### config.mk
export PLATFORM = asap7
export DESIGN_NAME = sm_twi_engine
export DESIGN_NICKNAME = d
export VERILOG_FILES = /design/src/rtl/sm_twi_engine.sv
export SDC_FILE = /design/constraint.sdc
export NUM_CORES = 1
export LEC_CHECK = 0
export BUFFER_PORTS_ARGS = -buffer_cell BUFx2_ASAP7_75t_R
export CELL_PAD_IN_SITES_DETAIL_PLACEMENT = 0
export CELL_PAD_IN_SITES_GLOBAL_PLACEMENT = 2
export CORE_ASPECT_RATIO = 0.7
export CORE_UTILIZATION = 43
export CORNER = BC
export DETAILED_ROUTE_END_ITERATION = 8
export PLACE_DENSITY_LB_ADDON = 0.1
export SYNTH_ARGS = -nofsm -noshare
export SYNTH_HDL_FRONTEND = slang
export SYNTH_SLANG_ARGS = --single-unit
### constraint.sdc
# times in ps, capacitances in fF
create_clock -name clk -period 310 [get_ports clk]
set_input_delay 0 -clock clk [delete_from_list [all_inputs] [get_ports clk]]
set_output_delay 0 -clock clk [all_outputs]
set_load 1 [all_outputs]
### src/rtl/sm_twi_engine.sv
// sm_twi_engine: single-clock I2C master engine. Runs one register write
// (START, addr+W, reg, data, STOP) or one register read (START, addr+W, reg,
// repeated START, addr+R, data, master NACK, STOP) per request.
module sm_twi_engine #(
  parameter int unsigned CLK_DIV = 4
) (
  input  logic       clk,
  input  logic       rst_n,
  input  logic [6:0] chip_addr,
  input  logic [7:0] reg_addr,
  input  logic [7:0] data_in,
  input  logic       wr,
  input  logic       rd,
  output logic [7:0] data_out,
  output logic       busy,
  output logic       done,
  output logic       nack,
  output logic       scl,
  output logic       sda_oe,
  input  logic       sda_i
);

  typedef enum logic [3:0] {
    IDLE, START, ADDR_W, REG, DATA_W, RSTART, ADDR_R, DATA_R, MACK, STOP
  } state_t;

  state_t      state, state_nx;
  logic [1:0]  phase, phase_nx;
  logic [3:0]  bitn, bitn_nx;
  logic [7:0]  qcnt;
  logic        tick;
  logic        accept, finish, set_nack;
  logic [6:0]  chip_q;
  logic [7:0]  reg_q, dat_q, rx_sh, tx_byte;
  logic        op_rd;
  logic        tx_bit;

  assign tick   = busy && (qcnt == 8'(CLK_DIV - 1));
  assign accept = (state == IDLE) && (wr || rd);

  // Quarter-period prescaler, held at zero whenever the engine is idle
  always_ff @(posedge clk or negedge rst_n) begin
    if (!rst_n)              qcnt <= '0;
    else if (!busy || tick)  qcnt <= '0;
    else                     qcnt <= qcnt + 8'd1;
  end

  // FSM state, quarter phase and bit index registers
  always_ff @(posedge clk or negedge rst_n) begin
    if (!rst_n) begin
      state <= IDLE;
      phase <= '0;
      bitn  <= '0;
    end else begin
      state <= state_nx;
      phase <= phase_nx;
      bitn  <= bitn_nx;
    end
  end

  // Next-state logic: phases advance on ticks, bit/byte decisions at end of q3
  always_comb begin
    state_nx = state;
    phase_nx = phase;
    bitn_nx  = bitn;
    finish   = 1'b0;
    set_nack = 1'b0;
    if (state == IDLE) begin
      if (wr || rd) begin
        state_nx = START;
        phase_nx = '0;
        bitn_nx  = '0;
      end
    end else if (tick) begin
      phase_nx = phase + 2'd1;
      if (phase == 2'd3) begin
        case (state)
          START:  begin state_nx = ADDR_W; bitn_nx = '0; end
          ADDR_W, REG, DATA_W, ADDR_R: begin
            if (bitn == 4'd8) begin
              bitn_nx = '0;
              if (sda_i) begin
                state_nx = STOP;
                set_nack = 1'b1;
              end else begin
                case (state)
                  ADDR_W:  state_nx = REG;
                  REG:     state_nx = op_rd ? RSTART : DATA_W;
                  ADDR_R:  state_nx = DATA_R;
                  default: state_nx = STOP;
                endcase
              end
            end else begin
              bitn_nx = bitn + 4'd1;
            end
          end
          RSTART: begin state_nx = ADDR_R; bitn_nx = '0; end
          DATA_R: begin
            if (bitn == 4'd7) begin
              state_nx = MACK;
              bitn_nx  = '0;
            end else begin
              bitn_nx = bitn + 4'd1;
            end
          end
          MACK:   state_nx = STOP;
          STOP: begin
            state_nx = IDLE;
            finish   = 1'b1;
          end
          default: state_nx = IDLE;
        endcase
      end
    end
  end

  // Request shadowing, status flags and receive shift register
  always_ff @(posedge clk or negedge rst_n) begin
    if (!rst_n) begin
      chip_q   <= '0;
      reg_q    <= '0;
      dat_q    <= '0;
      op_rd    <= 1'b0;
      busy     <= 1'b0;
      done     <= 1'b0;
      nack     <= 1'b0;
      rx_sh    <= '0;
      data_out <= '0;
    end else begin
      done <= finish;
      if (accept) begin
        chip_q <= chip_addr;
        reg_q  <= reg_addr;
        dat_q  <= data_in;
        op_rd  <= !wr;
        busy   <= 1'b1;
        nack   <= 1'b0;
      end
      if (set_nack) nack <= 1'b1;
      if (tick && phase == 2'd3 && state == DATA_R) rx_sh <= {rx_sh[6:0], sda_i};
      if (finish) begin
        busy <= 1'b0;
        if (op_rd && !nack) data_out <= rx_sh;
      end
    end
  end

  // Byte currently being shifted out, and its bit for this bit slot
  always_comb begin
    case (state)
      ADDR_W:  tx_byte = {chip_q, 1'b0};
      REG:     tx_byte = reg_q;
      DATA_W:  tx_byte = dat_q;
      ADDR_R:  tx_byte = {chip_q, 1'b1};
      default: tx_byte = '0;
    endcase
    tx_bit = tx_byte[3'd7 - bitn[2:0]];
  end

  // Pin decode from state and quarter phase; idle/reset leaves the bus released
  always_comb begin
    scl    = 1'b1;
    sda_oe = 1'b0;
    case (state)
      START: begin
        scl    = (phase != 2'd3);
        sda_oe = (phase != 2'd0);
      end
      RSTART: begin
        scl    = (phase == 2'd1) || (phase == 2'd2);
        sda_oe = phase[1];
      end
      STOP: begin
        scl    = (phase != 2'd0);
        sda_oe = (phase != 2'd3);
      end
      ADDR_W, REG, DATA_W, ADDR_R: begin
        scl    = phase[1];
        sda_oe = (bitn != 4'd8) && !tx_bit;
      end
      DATA_R, MACK: begin
        scl    = phase[1];
        sda_oe = 1'b0;
      end
      default: begin
        scl    = 1'b1;
        sda_oe = 1'b0;
      end
    endcase
  end

endmodule
==> impl_metrics.csv, run 1 <==
group,metric,value,unit
outcome,outcome,"finished clean",
layout,layout.cells.non_filler,596,
global_routing,grt_pass1_wl,1.68,mm
detailed_routing,wl_per_cell,1.74,um
detailed_routing,dr.first_iter.drc_count,77,
timing,finalCriticalPeriod,284,ps
layout,nets,556,
floorplan,num_io_pins,41,
clocking,cts_sinks,61,
clocking,cts_buffer_depth,2,
flow_run,cap_violations,0,
global_routing,m2_usage,0.227,
floorplan,num_rows,32,
global_routing,grt.overflow.total,0,
floorplan,die_area,162,um^2
clocking,root_buffer,"BUFx4",
layout,n_fill_cell,617,
worst_setup_path,start_kind,"register",
timing,post-route-period-util,0.917,
synthesis,async_flop_share,1.00,
synthesis,ys_types,36,
layout,final_common_cell,"BUFx2",
worst_setup_path,cp_max_fo,12,
detailed_routing,wl_m4,120,um
worst_hold_path,min_path_type,"input port to asynchronous set/reset pin",
timing,finalSetupViolations,0,
worst_setup_path,arrival,284,ps
place,gp_congestion,0.587,
timing,skew,3.08,ps
timing,hold_slack,1.51,ps
floorplan,fp.dieH,10.9,um
timing,slew_headroom,0.368,
worst_setup_path,critical_path_class,"register to primary output",
floorplan,core_area,110,um^2
layout,final_cell_mix,"131 x BUFx2, 61 x DFFASRHQNx1, 61 x TIEHIx1",
synthesis,syn_area_per_cell,0.146,um^2
detailed_routing,ant_nets,0,
clocking,clk-insertion-delay-late,46,ps
global_routing,gr-max-usage-layer,"M2",
synthesis,syn_inst,338,
worst_setup_path,r2r-end,"chip_q[0]",
global_routing,grt_max_degree,62,
layout,finalInstanceArea,63.8,um^2
synthesis,synthFlopType,"DFFASRHQNx1",
power_and_ir_drop,irDropWorstVdd,4.80,mV
synthesis,syn_area,49.2,um^2
layout,regArea,23.1,um^2
timing,tightest_slew,202,ps
place,placed_area,55.6,um^2
clocking,htreeDepth,3,
floorplan,fp.dieW,14.8,um
place,placed_cells,491,
place,io_buffers,40,
global_routing,grt_pass1_vias,3488,
detailed_routing,routed_wl,1.04,mm
floorplan,initial_core_util,0.447,
layout,num_antenna_cells,0,
power_and_ir_drop,p_leak,0.0316,uW
detailed_routing,m3_wirelength,427,um
clocking,cts_tree,"built",
global_routing,m4_usage,0.0344,
clocking,postCtsSetupBuffers,0,
layout,multi_input_area,23.3,um^2
layout,syn_to_final_growth,29.8,%
timing,rsz0062_at_grt,"no",
layout,drive_gt1_frac,0.380,
global_routing,track_usage,0.0812,
synthesis,synth_seq_area_share,0.470,
timing,final_max_slew_viol_count,0,
global_routing,grt_use_m3,0.124,
power_and_ir_drop,cellPowerDensity,22900,nW/um^2
clocking,clk_pin_slew,16,ps
timing,finalHoldViolations,0,
worst_setup_path,rrSetupSlack,42,ps
worst_setup_path,required,310,ps
worst_setup_path,worstRegToRegCells,8,
place,dp_hpwl,716,um
worst_setup_path,r2r-start,"state[3]",
timing,fmax,3520,MHz
detailed_routing,dr.pass1.iters,3,
synthesis,synth_seq_cells,61,
detailed_routing,vias_per_cell,6.61,
power_and_ir_drop,power,1460,uW
detailed_routing,vias,3939,
clocking,cts_buffers,9,
synthesis,yosysWarningCount,1,
detailed_routing,wl_m2,462,um
worst_setup_path,crit_path_end_kind,"primary output",
timing,tns,0,ps
detailed_routing,remaining_drc_errors,0,
repair_timing:
item                      4_1_cts  5_1_grt
hold endpoints to repair       33        5
gates resized for setup         0        0
hold buffers                   85        5
Yosys cell counts, drive strengths merged (6+ instances only):
library cell  number  area share
DFFASRHQN         61        0.47
AO21              45       0.081
NOR2              29       0.052
INV               27       0.025
AND3              25       0.049
AOI21             20       0.047
NAND2             20       0.036
AND2              17       0.031
BUF               17       0.031
OR3               15       0.027
OA21               9       0.019
OR4                8       0.017
AND4               7       0.015
OAI21              6       0.014
OR2                6       0.011
where the power goes:
group	internal [uW]	switching (uW)	total, uW
Combinational	368	341	709
Sequential	410	120	530
Clock	114	109	224
per-layer routing:
metal,vias up,part of all wire
M1,1499,-
M2,2152,0.44
M3,253,0.41
M4,35,0.12
M5,0,0.028
M6,0,0
M7,-,0
kinds of logic after synthesis:
kind of cell           share of synthesized area
buffers and inverters                     0.0560
AND/OR/NAND/NOR                            0.264
XOR/XNOR                                 0.00652
other                                   0.000889
AO/OA/AOI/OAI                              0.203
flip-flops                                 0.470
sequential cells by signal (all words and copies together) (netlist names):
signal and count:
dat_q 8, data_out 8, qcnt 8, reg_q 8, rx_sh 8, chip_q 7
bitn 4, state 4, phase 2, busy 1, done 1, nack 1
op_rd 1
per-stage QoR:
stage               setup slack (ps)   util
floorplan                       94.0      -
global placement                77.5  0.505
detailed placement              77.4  0.505
CTS                             26.9  0.576
global route                    17.1  0.580
finish                          25.8  0.580
layout make-up:
type	instances	share of cell area
tie	61	0.0418
tap	64	0.0292
sequential	61	0.362
inverter	27	0.0190
timing repair buffer	136	0.158
multi-input combinational	232	0.365
clock inverter	3	0.00365
clock buffer	12	0.0219
critical path, cell delays in order, from the launching register on:
cell         delay (ps)
DFFASRHQNx1          71
INVx1                31
OR3x1                31
AO21x1               19
AO32x1               21
OA211x2              27
OR3x1                22
BUFx2                15
worst max path at each step:
stage | start | to | slack [ps] | cells past startpoint
3_5_place_dp | state[3] | state[2] | 77 | 6
5_1_grt | state[3] | sda_oe | 17 | 7
3_3_place_gp | state[3] | state[2] | 78 | 6
2_1_floorplan | qcnt[3] | state[2] | 94 | 6
4_1_cts | state[3] | sda_oe | 27 | 7
6_report | state[3] | sda_oe | 26 | 7
Note: power is estimated with default switching activity, not from simulation.
==> run 2, diff against run 1 <==
--- a/config.mk
+++ b/config.mk
@@ -8,7 +8,7 @@
 export BUFFER_PORTS_ARGS = -buffer_cell BUFx2_ASAP7_75t_R
 export CELL_PAD_IN_SITES_DETAIL_PLACEMENT = 0
 export CELL_PAD_IN_SITES_GLOBAL_PLACEMENT = 2
-export CORE_ASPECT_RATIO = 0.7
+export CORE_ASPECT_RATIO = 1.2
 export CORE_UTILIZATION = 43
 export CORNER = BC
 export DETAILED_ROUTE_END_ITERATION = 8
==> run 2 against run 1 <==
Flip-flop and latch count unchanged. Non-clock buffer count decreased by 9. Critical path type unchanged. Sequential share of layout area about the same. Cell count increased by 2.0%. Fmax increased by 2.6%. Clock-buffer cell count increased by 2. Worst setup slack improved by 7.1 ps. Global-route usage decreased by 0.33 points. First-iteration DRC count decreased by 23%. Die area decreased by 0.33%.
==> impl_metrics.csv, run 2 (synthesis gave the netlist of run 1 again) <==
group,metric,value,unit
detailed_routing,routed_wl,977,um
clocking,cts_buffer_depth,2,
worst_hold_path,min_path_type,"input port to register",
layout,syn_to_final_growth,29.9,%
layout,drive_gt1_frac,0.368,
worst_setup_path,endpoint,"sda_oe",
layout,final_cell_mix,"123 x BUFx2, 61 x DFFASRHQNx1, 61 x TIEHIx1",
clocking,clk_pin_slew,14,ps
worst_setup_path,critical_path_class,"register to primary output",
clocking,cts_buffers,9,
detailed_routing,ant_nets,0,
clocking,cts_tree,"built",
power_and_ir_drop,p_switching,552,uW
timing,slew_headroom,0.379,
worst_setup_path,r2r-end,"reg_q[5]",
detailed_routing,m3_wirelength,540,um
timing,rsz0062_at_grt,"no",
place,dp_hpwl,680,um
worst_setup_path,cp-startpoint,"state[3]",
layout,utilization,0.566,
place,placed_cells,512,
layout,final_common_cell,"BUFx2",
power_and_ir_drop,p_int,918,uW
timing,fmax,3610,MHz
place,io_buffers,40,
flow_run,cap_violations,0,
floorplan,num_io_pins,41,
worst_setup_path,start_kind,"register",
worst_setup_path,required,310,ps
layout,n_fill_cell,635,
timing,finalHoldViolations,0,
detailed_routing,remaining_drc_errors,0,
layout,regArea,23.1,um^2
timing,finalSetupViolations,0,
power_and_ir_drop,clock_power_share,0.166,
global_routing,grt_max_degree,62,
layout,layout.cells.non_filler,608,
timing,tns,0,ps
power_and_ir_drop,cellPowerDensity,23000,nW/um^2
clocking,root_buffer,"BUFx4",
worst_setup_path,arrival,277,ps
power_and_ir_drop,p_leak,0.0313,uW
power_and_ir_drop,irDropWorstVdd,7.23,mV
clocking,htreeDepth,3,
global_routing,track_usage,0.0779,
detailed_routing,wl_m4,60,um
detailed_routing,vias,3704,
power_and_ir_drop,comb_power_share,0.480,
detailed_routing,dr.first_iter.drc_count,59,
floorplan,die_area,161,um^2
layout,nets,547,
outcome,outcome,"finished clean",
clocking,clk-insertion-delay-late,45,ps
global_routing,grt_pass1_vias,3610,
power_and_ir_drop,seqPwrFrac,0.355,
worst_setup_path,rrSetupSlack,69,ps
layout,multi_input_area,23.3,um^2
worst_setup_path,cp_max_fo,12,
floorplan,fp.dieW,11.8,um
layout,num_antenna_cells,0,
timing,tightest_slew,199,ps
clocking,cts_sinks,61,
power_and_ir_drop,p_sw_frac,0.376,
floorplan,core_area,113,um^2
worst_setup_path,crit_path_end_kind,"primary output",
detailed_routing,vias_per_cell,6.09,
worst_setup_path,r2r-start,"state[1]",
worst_setup_path,worstRegToRegCells,7,
floorplan,initial_core_util,0.436,
detailed_routing,dr.pass1.iters,3,
global_routing,grt_pass1_wl,1.62,mm
timing,final_max_slew_viol_count,0,
timing,post-route-period-util,0.894,
power_and_ir_drop,power,1470,uW
floorplan,fp.dieH,13.7,um
global_routing,grt.overflow.total,0,
detailed_routing,wl_per_cell,1.61,um
detailed_routing,wl_m2,349,um
place,gp_congestion,0.517,
timing,skew,2.36,ps
floorplan,num_rows,43,
timing,finalCriticalPeriod,277,ps
-- run 2: through the flow --
| stage | area, um^2 | hold slack [ps] | setup WS [ps] |
|---|---|---|---|
| 2_1_floorplan | 51.8 | -16.9 | 94.0 |
| 3_3_place_gp | 56.1 | 14.6 | 77.2 |
| 3_5_place_dp | 56.1 | 14.8 | 77.5 |
| 4_1_cts | 63.6 | 0.0354 | 32.4 |
| 5_1_grt | 63.9 | 0.0308 | 24.6 |
| 6_report | 63.9 | 1.53 | 32.9 |
-- run 2: worst max-delay path: stages (launching register included) --
cell	delay [ps]
DFFASRHQNx1	56
INVx1	38
OR5x1	38
OA21x2	14
AO32x1	21
OA211x2	27
OR3x1	21
BUFx2	14
-- run 2: layer usage --
layer	GRT usage	share of wire	up-vias
M5	0.0253	0.026	0
M7	0	0	-
M3	0.169	0.55	146
M6	0	0	0
M4	0.0244	0.061	26
M2	0.160	0.36	2052
M1	-	-	1480
-- run 2: cell type report --
cell class,count,area share
Tie cell,61,0.0417
Clock buffer,14,0.0283
Timing Repair Buffer,127,0.146
Sequential cell,61,0.362
Tap cell,86,0.0392
Inverter,27,0.0189
Multi-Input combinational cell,232,0.364
-- run 2: how the worst min path moves through the flow --
stage,to,depth (start not counted),from,slack (ps)
detailed placement,reg_q[1],2,reg_addr[1],15
CTS,rx_sh[0],4,sda_i,0.04
global route,dat_q[3],5,data_in[3],0.03
finish,rx_sh[0],4,sda_i,2
floorplan,bitn[0],0,rst_n,-17
global placement,reg_q[7],2,reg_addr[7],15
-- run 2: what timing repair did --
action	in CTS	in global routing
gates resized for setup	0	0
setup endpoints to repair	0	0
setup buffers	0	0
hold buffers	78	4
endpoints found under the hold margin	37	4
-- run 2: power groups by stage --
stage | Clock, uW | Sequential, uW | Combinational (uW)
6_report | 244 | 521 | 705
5_1_grt | 258 | 529 | 739
4_1_cts | 249 | 522 | 701
3_5_place_dp | 0 | 529 | 619
3_3_place_gp | 0 | 528 | 617
2_1_floorplan | 0 | 500 | 572
==> run 3, diff against run 2 <==
--- a/config.mk
+++ b/config.mk
@@ -12,6 +12,7 @@
 export CORE_UTILIZATION = 43
 export CORNER = BC
 export DETAILED_ROUTE_END_ITERATION = 8
+export HOLD_SLACK_MARGIN = 8.0
 export PLACE_DENSITY_LB_ADDON = 0.1
 export SYNTH_ARGS = -nofsm -noshare
 export SYNTH_HDL_FRONTEND = slang
==> run 3 against run 2 <==
The run now ends with hold timing unresolved. Register-to-register slack got worse by 9.6 ps. Hold slack got worse by 5.2 ps. Largest power group unchanged. Utilization up 1.4 points. Worst setup slack worse by 0.62 ps. Via count is 2.9% higher. Combinational power grew 1%. Highest routed layer unchanged. Largest cell class unchanged. Non-clock buffer count increased by 22. Wire length rose by 2.4%. Sequential share of layout area is 0.89 points lower.
==> impl_metrics.csv, run 3 (synthesis gave the netlist of run 1 again) <==
group,metric,value,unit
floorplan,die_area,161,um^2
detailed_routing,wl_per_cell,1.59,um
floorplan,num_io_pins,41,
floorplan,initial_core_util,0.436,
global_routing,track_usage,0.0811,
clocking,cts_sinks,61,
power_and_ir_drop,power,1480,uW
detailed_routing,dr.pass1.iters,4,
worst_hold_path,min_path_type,"input port to asynchronous set/reset pin",
outcome,violations,"hold timing",
clocking,cts_tree,"built",
clocking,hold_buffers,104,
floorplan,core_area,113,um^2
power_and_ir_drop,p_int,924,uW
layout,num_antenna_cells,0,
place,dp_hpwl,680,um
timing,skew,2.51,ps
timing,tns,0,ps
detailed_routing,routed_wl,1.00,mm
timing,tightest_slew,222,ps
worst_setup_path,crit_path_end_kind,"primary output",
timing,slew_headroom,0.307,
timing,rsz0062_at_grt,"no",
clocking,clk-insertion-delay-late,45,ps
worst_setup_path,cp_max_fo,12,
detailed_routing,vias_per_cell,6.05,
timing,finalHoldViolations,2,
power_and_ir_drop,p_switching,555,uW
power_and_ir_drop,seqPwrFrac,0.353,
timing,final_max_slew_viol_count,0,
clocking,postCtsSetupBuffers,0,
worst_setup_path,cp_slowest_cell,"DFFASRHQNx1",
global_routing,grt.overflow.total,0,
global_routing,grt_pass1_wl,1.68,mm
layout,drive_gt1_frac,0.393,
power_and_ir_drop,irDropWorstVdd,7.22,mV
worst_setup_path,start_kind,"register",
clocking,clk_pin_slew,14,ps
floorplan,num_rows,43,
clocking,root_buffer,"BUFx4",
global_routing,grt_pass1_vias,3779,
detailed_routing,vias,3810,
clocking,cts_buffers,9,
outcome,outcome,"finished with violations",
power_and_ir_drop,cellPowerDensity,22600,nW/um^2
floorplan,fp.dieH,13.7,um
worst_setup_path,critical_path_class,"register to primary output",
timing,fmax,3600,MHz
worst_setup_path,cpPeakStageDelay,57,ps
power_and_ir_drop,p_sw_frac,0.375,
clocking,cts_buffer_depth,2,
floorplan,fp.dieW,11.8,um
power_and_ir_drop,clock_power_share,0.165,
place,place_ws,77.5,ps
detailed_routing,ant_nets,0,
layout,syn_to_final_growth,33.2,%
place,gp_congestion,0.517,
layout,n_fill_cell,625,
power_and_ir_drop,p_leak,0.0324,uW
layout,utilization,0.581,
clocking,htreeDepth,3,
timing,finalCriticalPeriod,278,ps
worst_setup_path,required,310,ps
global_routing,grt_max_degree,62,
clocking,cts_resized,0,
timing,post-route-period-util,0.896,
detailed_routing,dr.first_iter.drc_count,89,
detailed_routing,remaining_drc_errors,0,
layout,final_common_cell,"BUFx2",
layout,final_cell_mix,"145 x BUFx2, 61 x DFFASRHQNx1, 61 x TIEHIx1",
place,io_buffers,40,
worst_setup_path,cp_cell_sequence,"INVx1 > OR5x1 > OA21x2 > AO32x1 > OA211x2 > OR3x1 > BUFx2",
timing,finalSetupViolations,0,
layout,nets,569,
flow_run,cap_violations,0,
worst_setup_path,arrival,278,ps
power_and_ir_drop,comb_power_share,0.482,
timing,setup_ws,32.3,ps
timing,hold_slack,-3.65,ps
[run 3: per-layer routing]
layer | GRT usage | vias to the layer above | wire [um]
M7 | 0 | - | 0
M6 | 0 | 0 | 0
M5 | 0.0258 | 0 | 27
M4 | 0.0246 | 30 | 63
M3 | 0.179 | 154 | 558
M2 | 0.163 | 2102 | 351
M1 | - | 1524 | -
[run 3: path summary, 6_finish.rpt]
path,from,endpoint,slack (ps),cells past startpoint
max in group asynchronous,rst_n,dat_q[1],258,2
hold / removal,rst_n,data_out[2],-4,2
min in group clk,sda_i,nack,10,5
setup / recovery,state[3],sda_oe,32,7
hold reg to reg,data_out[5],data_out[5],39,1
setup reg to reg,state[1],chip_q[0],59,8
[run 3: through the flow]
step / cells / cell area (um^2)
3_5_place_dp: 512 / 56.1
5_1_grt: 630 / 65.5
3_3_place_gp: 512 / 56.1
2_1_floorplan: 398 / 51.8
4_1_cts: 630 / 65.5
6_report: 630 / 65.5
[run 3: cell type report]
cell class | count | area (um^2) | area share
Sequential cell | 61 | 23.1 | 0.353
Tie cell | 61 | 2.67 | 0.0407
Tap cell | 86 | 2.51 | 0.0383
Timing Repair Buffer | 149 | 10.9 | 0.167
Clock buffer | 14 | 1.81 | 0.0276
Inverter | 27 | 1.21 | 0.0185
Multi-Input combinational cell | 232 | 23.3 | 0.355
[run 3: worst max-delay path: cells and delay by family, from the launching register on]
kind / cells / cell delay [ps]
compound gates: 3 / 61
flops: 1 / 57
simple gates: 2 / 60
buf+inv: 2 / 53
[run 3: power groups by stage]
stage / combinational [uW] / sequential [uW] / clock [uW]
floorplan: 572 / 500 / 0
global placement: 617 / 528 / 0
detailed placement: 619 / 529 / 0
CTS: 710 / 522 / 249
global route: 747 / 529 / 258
finish: 713 / 521 / 244
